`src/rtl/rr_mux_arbiter.sv`:
```
// Two-requester round-robin arbiter feeding a one-entry output register.
// Requester A and B compete for the register, and the loser of a contended grant is preferred next time.
module rr_mux_arbiter #(
    parameter int SIZE = 32
) (
    input  logic            clk,
    input  logic            reset,
    input  logic            a_valid,
    input  logic [SIZE-1:0] a_data,
    output logic            a_ready,
    input  logic            b_valid,
    input  logic [SIZE-1:0] b_data,
    output logic            b_ready,
    output logic            z_valid,
    output logic [SIZE-1:0] z,
    input  logic            z_ready,
    output logic            sel,
    output logic [15:0]     a_count,
    output logic [15:0]     b_count,
    output logic            dbg_state,
    output logic            dbg_prio
);

    // Handshake: a word moves across a port on a rising edge where that port's
    // valid and ready are both 1; ready never depends on the data lines.
    typedef enum logic {
        ST_EMPTY = 1'b0,
        ST_FULL  = 1'b1
    } state_t;

    state_t            r_state;
    state_t            w_state_next;
    logic              r_prio;
    logic              r_sel;
    logic [SIZE-1:0]   r_z;
    logic [15:0]       r_a_count;
    logic [15:0]       r_b_count;

    logic              w_can_load;
    logic              w_grant_a;
    logic              w_grant_b;
    logic              w_xfer_a;
    logic              w_xfer_b;
    logic              w_drain;

    // Contended grants go to the side named by prio.
    always_comb begin
        w_grant_a = a_valid && (!b_valid || !r_prio);
        w_grant_b = b_valid && (!a_valid ||  r_prio);
    end

    always_ff @(posedge clk) begin
        if (reset) begin
            r_state <= ST_EMPTY;
        end else begin
            r_state <= w_state_next;
        end
    end

    always_comb begin
        w_state_next = r_state;
        case (r_state)
            ST_EMPTY: begin
                if (w_xfer_a || w_xfer_b) begin
                    w_state_next = ST_FULL;
                end
            end
            ST_FULL: begin
                if (w_xfer_a || w_xfer_b) begin
                    w_state_next = ST_FULL;
                end else if (z_ready) begin
                    w_state_next = ST_EMPTY;
                end
            end
            default: w_state_next = ST_EMPTY;
        endcase
    end

    always_comb begin
        z_valid    = (r_state == ST_FULL);
        w_can_load = !z_valid || z_ready;
        a_ready    = !reset && w_can_load && w_grant_a;
        b_ready    = !reset && w_can_load && w_grant_b;
        w_xfer_a   = a_valid && a_ready;
        w_xfer_b   = b_valid && b_ready;
        w_drain    = z_valid && z_ready && !reset;
    end

    // Output word and source; both hold their last value after a drain.
    always_ff @(posedge clk) begin
        if (reset) begin
            r_z   <= '0;
            r_sel <= 1'b0;
        end else if (w_xfer_a) begin
            r_z   <= a_data;
            r_sel <= 1'b0;
        end else if (w_xfer_b) begin
            r_z   <= b_data;
            r_sel <= 1'b1;
        end
    end

    always_ff @(posedge clk) begin
        if (reset) begin
            r_prio <= 1'b0;
        end else if (w_xfer_a) begin
            r_prio <= 1'b1;
        end else if (w_xfer_b) begin
            r_prio <= 1'b0;
        end
    end

    always_ff @(posedge clk) begin
        if (reset) begin
            r_a_count <= 16'h0000;
            r_b_count <= 16'h0000;
        end else begin
            if (w_xfer_a) begin
                r_a_count <= r_a_count + 16'h0001;
            end
            if (w_xfer_b) begin
                r_b_count <= r_b_count + 16'h0001;
            end
        end
    end

    assign z         = r_z;
    assign sel       = r_sel;
    assign a_count   = r_a_count;
    assign b_count   = r_b_count;
    assign dbg_state = r_state;
    assign dbg_prio  = r_prio;

    logic w_unused;
    assign w_unused = w_drain;

endmodule

```
`config.mk`:
```
export PLATFORM = asap7
export DESIGN_NAME = rr_mux_arbiter
export DESIGN_NICKNAME = d
export VERILOG_FILES = /design/src/rtl/rr_mux_arbiter.sv
export SDC_FILE = /design/constraint.sdc
export NUM_CORES = 1
export LEC_CHECK = 0
export ABC_AREA = 1
export BUFFER_PORTS_ARGS = -buffer_cell BUFx2_ASAP7_75t_R
export CORE_ASPECT_RATIO = 1.4
export CORE_MARGIN = 3
export CORE_UTILIZATION = 29
export CORNER = TC
export CTS_CLUSTER_DIAMETER = 10
export DETAILED_ROUTE_END_ITERATION = 8
export GPL_TIMING_DRIVEN = 0
export SYNTH_ARGS = -nofsm -noshare
export SYNTH_HDL_FRONTEND = slang
export SYNTH_SLANG_ARGS = --single-unit
```
`constraint.sdc`:
```
# times in ps, capacitances in fF
create_clock -name clk -period 606 [get_ports clk]
set_input_delay 90.9 -clock clk [delete_from_list [all_inputs] [get_ports clk]]
set_output_delay 90.9 -clock clk [all_outputs]
set_load 1 [all_outputs]
```
# --- Yosys cells after proc, flatten, opt, wreduce, memory -nomap -nowiden ---
# Index checks and enable logic that the tools add are counted.
word_totals:
  input_bits: 69
  output_inout_bits: 70
  wordCells: 35
  ff_bits: 67
classes:
  muxes: 8
  reduce_logical: 18
  bitwise_logic: 1
  addsub: 2
ops:
  columns: ["cell", "count"]
  rows:
  - ["$mux 32", 2]
  - ["$add 16x1->16 const B", 2]
  - ["$logic_and 1x1->1", 7]
  - ["$logic_not 1->1", 5]
  - ["$mux 1", 5]
  - ["$logic_or 1x1->1", 4]
  - ["$pmux 1 s2", 1]
  - ["$reduce_bool 2->1", 1]
  - ["$reduce_or 2->1", 1]
  - ["$not 1->1", 1]

# --- Logic depth before layout (Yosys ltp) ---
# Gate-level depths: netlist of the first run.
depth:
  ltp_word: 8
  depth_mapped: 11
  mapped_depth_nobuf: 8

# --- Least setup slack after synthesis of the first run ---
# No wires, ideal clock.
synth_timing:
  path_kind: "input to output"
  startpoint: "input port reset"
  endpoint: "output port b_ready"
  t_required_ps: 515.1
  slack_ps: 288.0
  arrival_time_ps: 227.1
  stages: 7
  path_buffers: 3
  cell_sequence: "BUFx3 > INVx2 > OAI21x1 > INVx2 > AND2x2 > BUFx6f > BUFx3"
synth_between:
  elab_chain_len: 3
synth_rtl:
  columns: ["element", "line", "rtl"]
  rows:
  - ["from (decl)", "7", "input logic reset,"]
  - ["$logic_not 1->1", null, null]
  - ["$logic_and 1x1->1 (2 in series)", "83", "b_ready = !reset && w_can_load && w_grant_b;"]
  - ["to (decl)", "13", "output logic b_ready,"]
# Every way passes these cells.

# --- Worst setup path after layout of the first run ---
layout_timing:
  startpoint: "register r_state (netlist: dbg_state)"
  endpoint: "output port a_ready"
layout_between:
  elab_chain_len: 4
layout_rtl:
  columns: ["element", "line", "rtl"]
  rows:
  - ["from (decl)", "31", "state_t r_state;"]
  - ["from (signal assigned)", "56", "r_state <= w_state_next;"]
  - ["$logic_not 1->1", "81", "w_can_load = !z_valid || z_ready;"]
  - ["$logic_or 1x1->1", "81", null]
  - ["$logic_and 1x1->1 (2 in series)", "82", "a_ready = !reset && w_can_load && w_grant_a;"]
  - ["to (decl)", "10", "output logic a_ready,"]
# Every way passes these cells.

==> metrics.yaml, run 1 <==
logic_synthesis:
  yosys_register_bits: 67
  synth_area_um2: 59.31
  syn_nets: 595
  yosysWarnings: 1
  synth_cell_types: 24
  synth.avg_cell_area_um2: 0.1128
  seq_area_frac_synth_pct: 32.94
  syn_inst: 526
clocking:
  cts_setup_buffers: 0
  cts_root_buf: "BUFx4"
  clkTransAtPathRegs_ps: 20
  cts.sinks: 67
  clockBufferDepth: 2
  clock_latency_ps: 63
  cts_tree: "done"
  cts_buffers: 9
  cts_resized: 0
  ctsHoldBuffers: 0
  htreeDepth: 3
power:
  p_leak_nw: 63.34
  fin_total_pwr_mw: 0.3031
  powerDensity_nw_per_um2: 4061
  peakVddDrop_mv: 0.9948
floorplan:
  die_area_um2: 414.5
  coreArea_um2: 198.3
  num_io_pins: 139
  fp-row-count: 61
  start_util_pct: 29.90
  die_y_um: 22.92
  fp.dieW_um: 18.09
job:
  cap_violations: 0
cells_and_area:
  n_fill_cell: 1109
  layout.nets: 743
  multiInputGateArea_um2: 33.68
  drive_gt1_share_pct: 29.79
  post-route-cell-area_um2: 74.65
  area_growth_pct: 25.86
  seq_area_um2: 19.54
  n_antenna_cell: 0
critical_path:
  r2r_cells: 8
  path_cells: "OAI21x1 > NOR2x1 > BUFx2 > BUFx3 > BUFx2"
  start_kind: "flop"
  regToRegSetupSlack_ps: 320
  crit_top_cell: "BUFx2"
  cp_max_fo: 10
  critPathMaxStageDelay_ps: 63
  cp_data_required_time_ps: 515
  rr_endpoint: "z[4]$_SDFFE_PP0P_"
  critical_path_class: "flop to primary output"
  regToRegStartpoint: "dbg_state$_SDFF_PP0_"
  cp-end-kind: "primary output"
  critPathSlowestCell: "DFFHQNx1"
  cp_data_arrival_time_ps: 291
placement:
  dpl-instance-area_um2: 72.86
  dp_hpwl_um: 1401
  place.gp.congestion: 0.5309
  place.port_buffers: 137
  detailedPlace.worstSlack_ps: 239.7
sta:
  holdWs_ps: 58.60
  fmax_ghz: 2.617
  finalSetupViolations: 0
  rsz0062_at_grt: "no"
  finalHoldViolations: 0
  finalCritPeriodShare_pct: 63.05
  fin_crit_ps: 382.1
  tns_ps: 0
  report.final.slew_viol_count: 0
  finalClockSkew_ps: 4.036
  slew_headroom_pct: 77.23
  tightest_slew_ps: 72.86
  setup_ws_ps: 223.9
global_route:
  grt.total_usage_pct: 4.924
  grt_pass1_wl_um: 2521
  grt_max_degree: 11
  grt_pass1_vias: 4426
  grt_remaining_overflow: 0
route:
  vias_per_cell: 5.600
  ant_nets: 0
  wl_m2_um: 628
  firstDrtPassIters: 3
  drc: 0
  wl_m4_um: 200
  wirelength_um: 1689
  drtIter0Drc: 72
  vias: 4480
  wl_m3_um: 725
  wl_per_cell_um: 2.111
hold_path:
  min_from: "z_ready"
  whs_path_depth: 3
  min_to: "dbg_state$_SDFF_PP0_"
  hp-class: "input pin to flop"
outcome:
  run_status: "complete, no violations"
## layer usage
metal,share of wire (%),GRT usage [%],vias to the layer above
M4,12,2.899,82
M5,7.9,2.824,4
M2,37,9.668,2287
M1,-,-,1911
M3,43,8.960,196
M7,0,0,-
M6,0,0,0
## state kept, by name, indices dropped and copies added (netlist names)
| signal | count |
|---|---|
| z | 32 |
| a_count | 16 |
| b_count | 16 |
| dbg_prio | 1 |
| dbg_state | 1 |
| sel | 1 |
## final cells by class
cell class                 instances  share of cell area [%]
tap                              122                   4.766
inverter                          81                   4.805
multi-input combinational        350                   45.12
clock buffer                      15                   2.402
timing repair buffer             137                   13.38
buffer                            28                   3.359
sequential                        67                   26.17
## where the power goes
part / switching (mW) / internal [mW] / leakage [nW] / total [mW]
Clock: 0.0463 / 0.0535 / 2.27 / 0.0997
Combinational: 0.0356 / 0.0272 / 46.3 / 0.0628
Sequential: 0.00215 / 0.138 / 14.8 / 0.141
## worst max-delay path: cells and delay by family, from the launching register on
family	cells	cell delay (ps)
AO/OA/AOI/OAI	1	27
buffers and inverters	3	110
flip-flops	1	63
AND/OR/NAND/NOR	1	25
## cell usage after synthesis
library cell    n  area (um^2)
NOR3x1          3       0.4811
AND2x2         11       0.9623
OR3x1           1      0.08748
OA211x2         1       0.1166
BUFx6f          4       0.5832
OA21x2          4       0.4082
DFFHQNx1       67        19.54
AOI221x1        2       0.4082
OAI21x1        17        1.983
NOR2x2          1       0.1458
AO21x1         42        3.674
BUFx4f          3       0.3499
NOR2x1         61        5.336
AND3x1          8       0.6998
NAND2x1       138        12.07
AOI21x1        54        6.299
NAND3x1         4       0.6415
XOR2x2          1       0.1604
OR2x2           1      0.08748
INVx1          78        3.412
AO32x1          1       0.1166
BUFx2          18        1.312
BUFx3           3       0.2624
INVx2           3       0.1750
## how the worst max path moves through the flow
stage / startpoint / endpoint / slack (ps) / cells past startpoint
after floorplan: reset / b_ready / 288 / 7
after global placement: reset / a_ready / 240 / 7
after detailed placement: reset / a_ready / 240 / 7
after CTS: dbg_state$_SDFF_PP0_ / a_ready / 218 / 5
after global routing: dbg_state$_SDFF_PP0_ / a_ready / 208 / 5
final: dbg_state$_SDFF_PP0_ / a_ready / 224 / 5
## kinds of logic (layout without fill, tap and decap cells)
group	count (synthesis)	in the layout	synth area share, %
AOI/OAI and AO/OA	121	121	21.93
xor gates and xnor gates	1	1	0.2704
buffers and inverters	109	261	10.28
DFF	67	67	32.94
and+or+nand+nor	228	228	34.59
## layout by cell type, fill, tap and decap left out, types with 3 or more instances in the layout
cell and count:
DFFHQNx1 67, INVx2 3, BUFx4 9, BUFx3 3
BUFx10 3, AND3x1 8, BUFx4f 4, NAND3x1 4
BUFx6f 4, INVx1 78, OAI21x1 17, OA21x2 4
BUFx2 157, NOR3x1 3, AND2x2 11, NOR2x1 61
NAND2x1 138, AO21x1 42, AOI21x1 54
## through the flow
step | util, % | cells
global placement | 36.73 | 785
CTS | 37.64 | 800
finish | 37.64 | 800
global route | 37.64 | 800
floorplan | - | 526
detailed placement | 36.73 | 785
No activity file was read; power rests on OpenSTA's default activity.
==> inputs of run 2 (changes only) <==
==> constraint.sdc (replaced) <==
# times in ps, capacitances in fF
create_clock -name clk -period 310 [get_ports clk]
set_input_delay 46.5 -clock clk [delete_from_list [all_inputs] [get_ports clk]]
set_output_delay 46.5 -clock clk [all_outputs]
set_load 1 [all_outputs]
==> run 2 against run 1 <==
Against the previous run: largest cell class unchanged; via count increased by 0.42%; register-to-register slack got worse by 290 ps; worst setup slack got worse by 210 ps; final cell count increased by 0.50%.
==> metrics.yaml, run 2 (synthesis results as in run 1) <==
critical_path:
  regToRegStartpoint: "dbg_state$_SDFF_PP0_"
  cp_data_arrival_time_ps: 250  # -41 ps
  cp_data_required_time_ps: 264  # -252 ps
  critPathMaxStageDelay_ps: 59  # -3 ps
  start_kind: "flop"
  path_cells: "OAI21x1 > BUFx3 > INVx2 > AND2x2 > BUFx6f > BUFx2"
  r2r_cells: 10  # +2
  critical_path.startpoint: "dbg_state$_SDFF_PP0_"
  rr_endpoint: "z[5]$_SDFFE_PP0P_"
  cp_max_fo: 18  # +8
  cp-end-kind: "primary output"
  regToRegSetupSlack_ps: 33  # -287 ps
  critical_path_class: "flop to primary output"
  critPathSlowestCell: "DFFHQNx1"
placement:
  dp_hpwl_um: 1401  # unchanged
  post-place-cells: 785  # unchanged
  place.port_buffers: 137  # unchanged
  place.gp.congestion: 0.5309  # unchanged
route:
  ant_nets: 0  # unchanged
  wl_per_cell_um: 2.096  # -0.73%
  firstDrtPassIters: 4  # +1
  vias: 4499  # +0.42%
  wirelength_um: 1685  # -0.24%
  drc: 0  # unchanged
  vias_per_cell: 5.596  # about the same
  drtIter0Drc: 67  # -6.9%
clocking:
  cts_buffers: 9  # unchanged
  cts_tree: "done"
  ctsHoldBuffers: 0  # unchanged
  cts_root_buf: "BUFx4"
  clock_latency_ps: 63  # about the same
  htreeDepth: 3  # unchanged
  clkTransAtPathRegs_ps: 20  # about the same
  cts.sinks: 67  # unchanged
  clockBufferDepth: 2  # unchanged
sta:
  finalHoldViolations: 0  # unchanged
  finalSetupViolations: 0  # unchanged
  finalClockSkew_ps: 4.176  # +0.1405 ps
  fmax_ghz: 3.375
  tightest_slew_ps: 72.81  # -0.05338 ps
  report.final.slew_viol_count: 0  # unchanged
  slew_headroom_pct: 77.25  # about the same
  finalCritPeriodShare_pct: 95.58
  fin_crit_ps: 296.3
floorplan:
  die_area_um2: 414.5  # unchanged
  fp-row-count: 61  # unchanged
  coreArea_um2: 198.3  # unchanged
  die_y_um: 22.92  # unchanged
  fp.dieW_um: 18.09  # unchanged
  num_io_pins: 139  # unchanged
  start_util_pct: 29.90  # unchanged
global_route:
  grt_pass1_vias: 4450  # +0.54%
  grt_remaining_overflow: 0  # unchanged
  grt_max_degree: 19  # +8
  grt.total_usage_pct: 4.928  # about the same
  grt_pass1_wl_um: 2524  # +0.12%
cells_and_area:
  final_common_cell: "BUFx2"
  mostFrequentLayoutCells: "156 x BUFx2, 138 x NAND2x1, 78 x INVx1"
  n_antenna_cell: 0  # unchanged
  drive_gt1_share_pct: 30.21  # +0.41 points
  area_growth_pct: 26.57
  layout.nets: 747  # +0.54%
  largest_reg_flops: 32  # unchanged
  final_util_pct: 37.85  # +0.21 points
  final_cell_count_no_fill: 804  # +0.50%
hold_path:
  hp-class: "input pin to flop"
  min_from: "z_ready"
  whs_path_depth: 3  # unchanged
  min_to: "dbg_state$_SDFF_PP0_"
power:
  powerDensity_nw_per_um2: 7917  # +95%
  fin_total_pwr_mw: 0.5943  # +96%
  peakVddDrop_mv: 1.942  # +95%
  p_leak_nw: 63.96  # +0.98%
job:
  cap_violations: 0  # unchanged
outcome:
  run_status: "complete, no violations"
-- run 2: cell count changes in the layout (fill, tap and decap cells not counted), sizes merged --
cell  change
BUF       +4
-- run 2: critical path: cells and delay by family, from the launching register on --
family / cells / cell delay, ps
AO/OA/AOI/OAI: 1 / 23
buffers and inverters: 4 / 83
AND/OR/NAND/NOR: 1 / 19
flip-flops: 1 / 59
-- run 2: metrics by stage --
stage | setup TNS, ps | setup WS (ps) | hold slack, ps | instance area, um^2
after floorplan | 0 | 45.13 | 60.44 | 59.31
after global placement | 0 | 14.14 | 64.14 | 72.86
after detailed placement | 0 | 16.55 | 63.18 | 72.86
after CTS | 0 | 3.707 | 10.69 | 75.01
after global routing | -0.5128 | -0.5128 | 8.907 | 75.07
final | 0 | 13.71 | 13.68 | 75.07
-- run 2: layout make-up --
class | instances | area, um^2
plain buffers | 26 | 2.406
inverters | 81 | 3.587
clock buffers | 15 | 1.793
well taps | 122 | 3.558
repair buffers | 143 | 10.51
flip-flops and latches | 67 | 19.54
multi-input cells | 350 | 33.68
fillers | 1113 | 123.3
-- run 2: worst max-delay path by stage --
stage                         endpoint  cells past startpoint
floorplan           z[10]$_SDFFE_PP0P_                     11
global placement     z[4]$_SDFFE_PP0P_                     10
detailed placement  z[27]$_SDFFE_PP0P_                     10
CTS                            a_ready                      5
global route                   b_ready                      6
finish                         b_ready                      6
-- run 2: what timing repair did --
action | CTS | global route
setup buffers | 4 | 2
endpoints found under the setup margin | 2 | 1
resized for setup | 4 | 0
pin swaps | 2 | 1
-- run 2: per-layer routing --
layer  routed length, um  GRT usage (%)  up-vias
M7                     0              0        -
M6                     0              0        0
M5                   133          2.824        4
M4                   201          2.899       82
M3                   724          8.939      202
M2                   626          9.710     2292
M1                     -              -     1919
-- run 2: report_power, final --
part / switching [mW] / internal, mW / total [mW]
Combinational: 0.0701 / 0.0552 / 0.125
Clock: 0.0899 / 0.104 / 0.194
Sequential: 0.00405 / 0.271 / 0.275
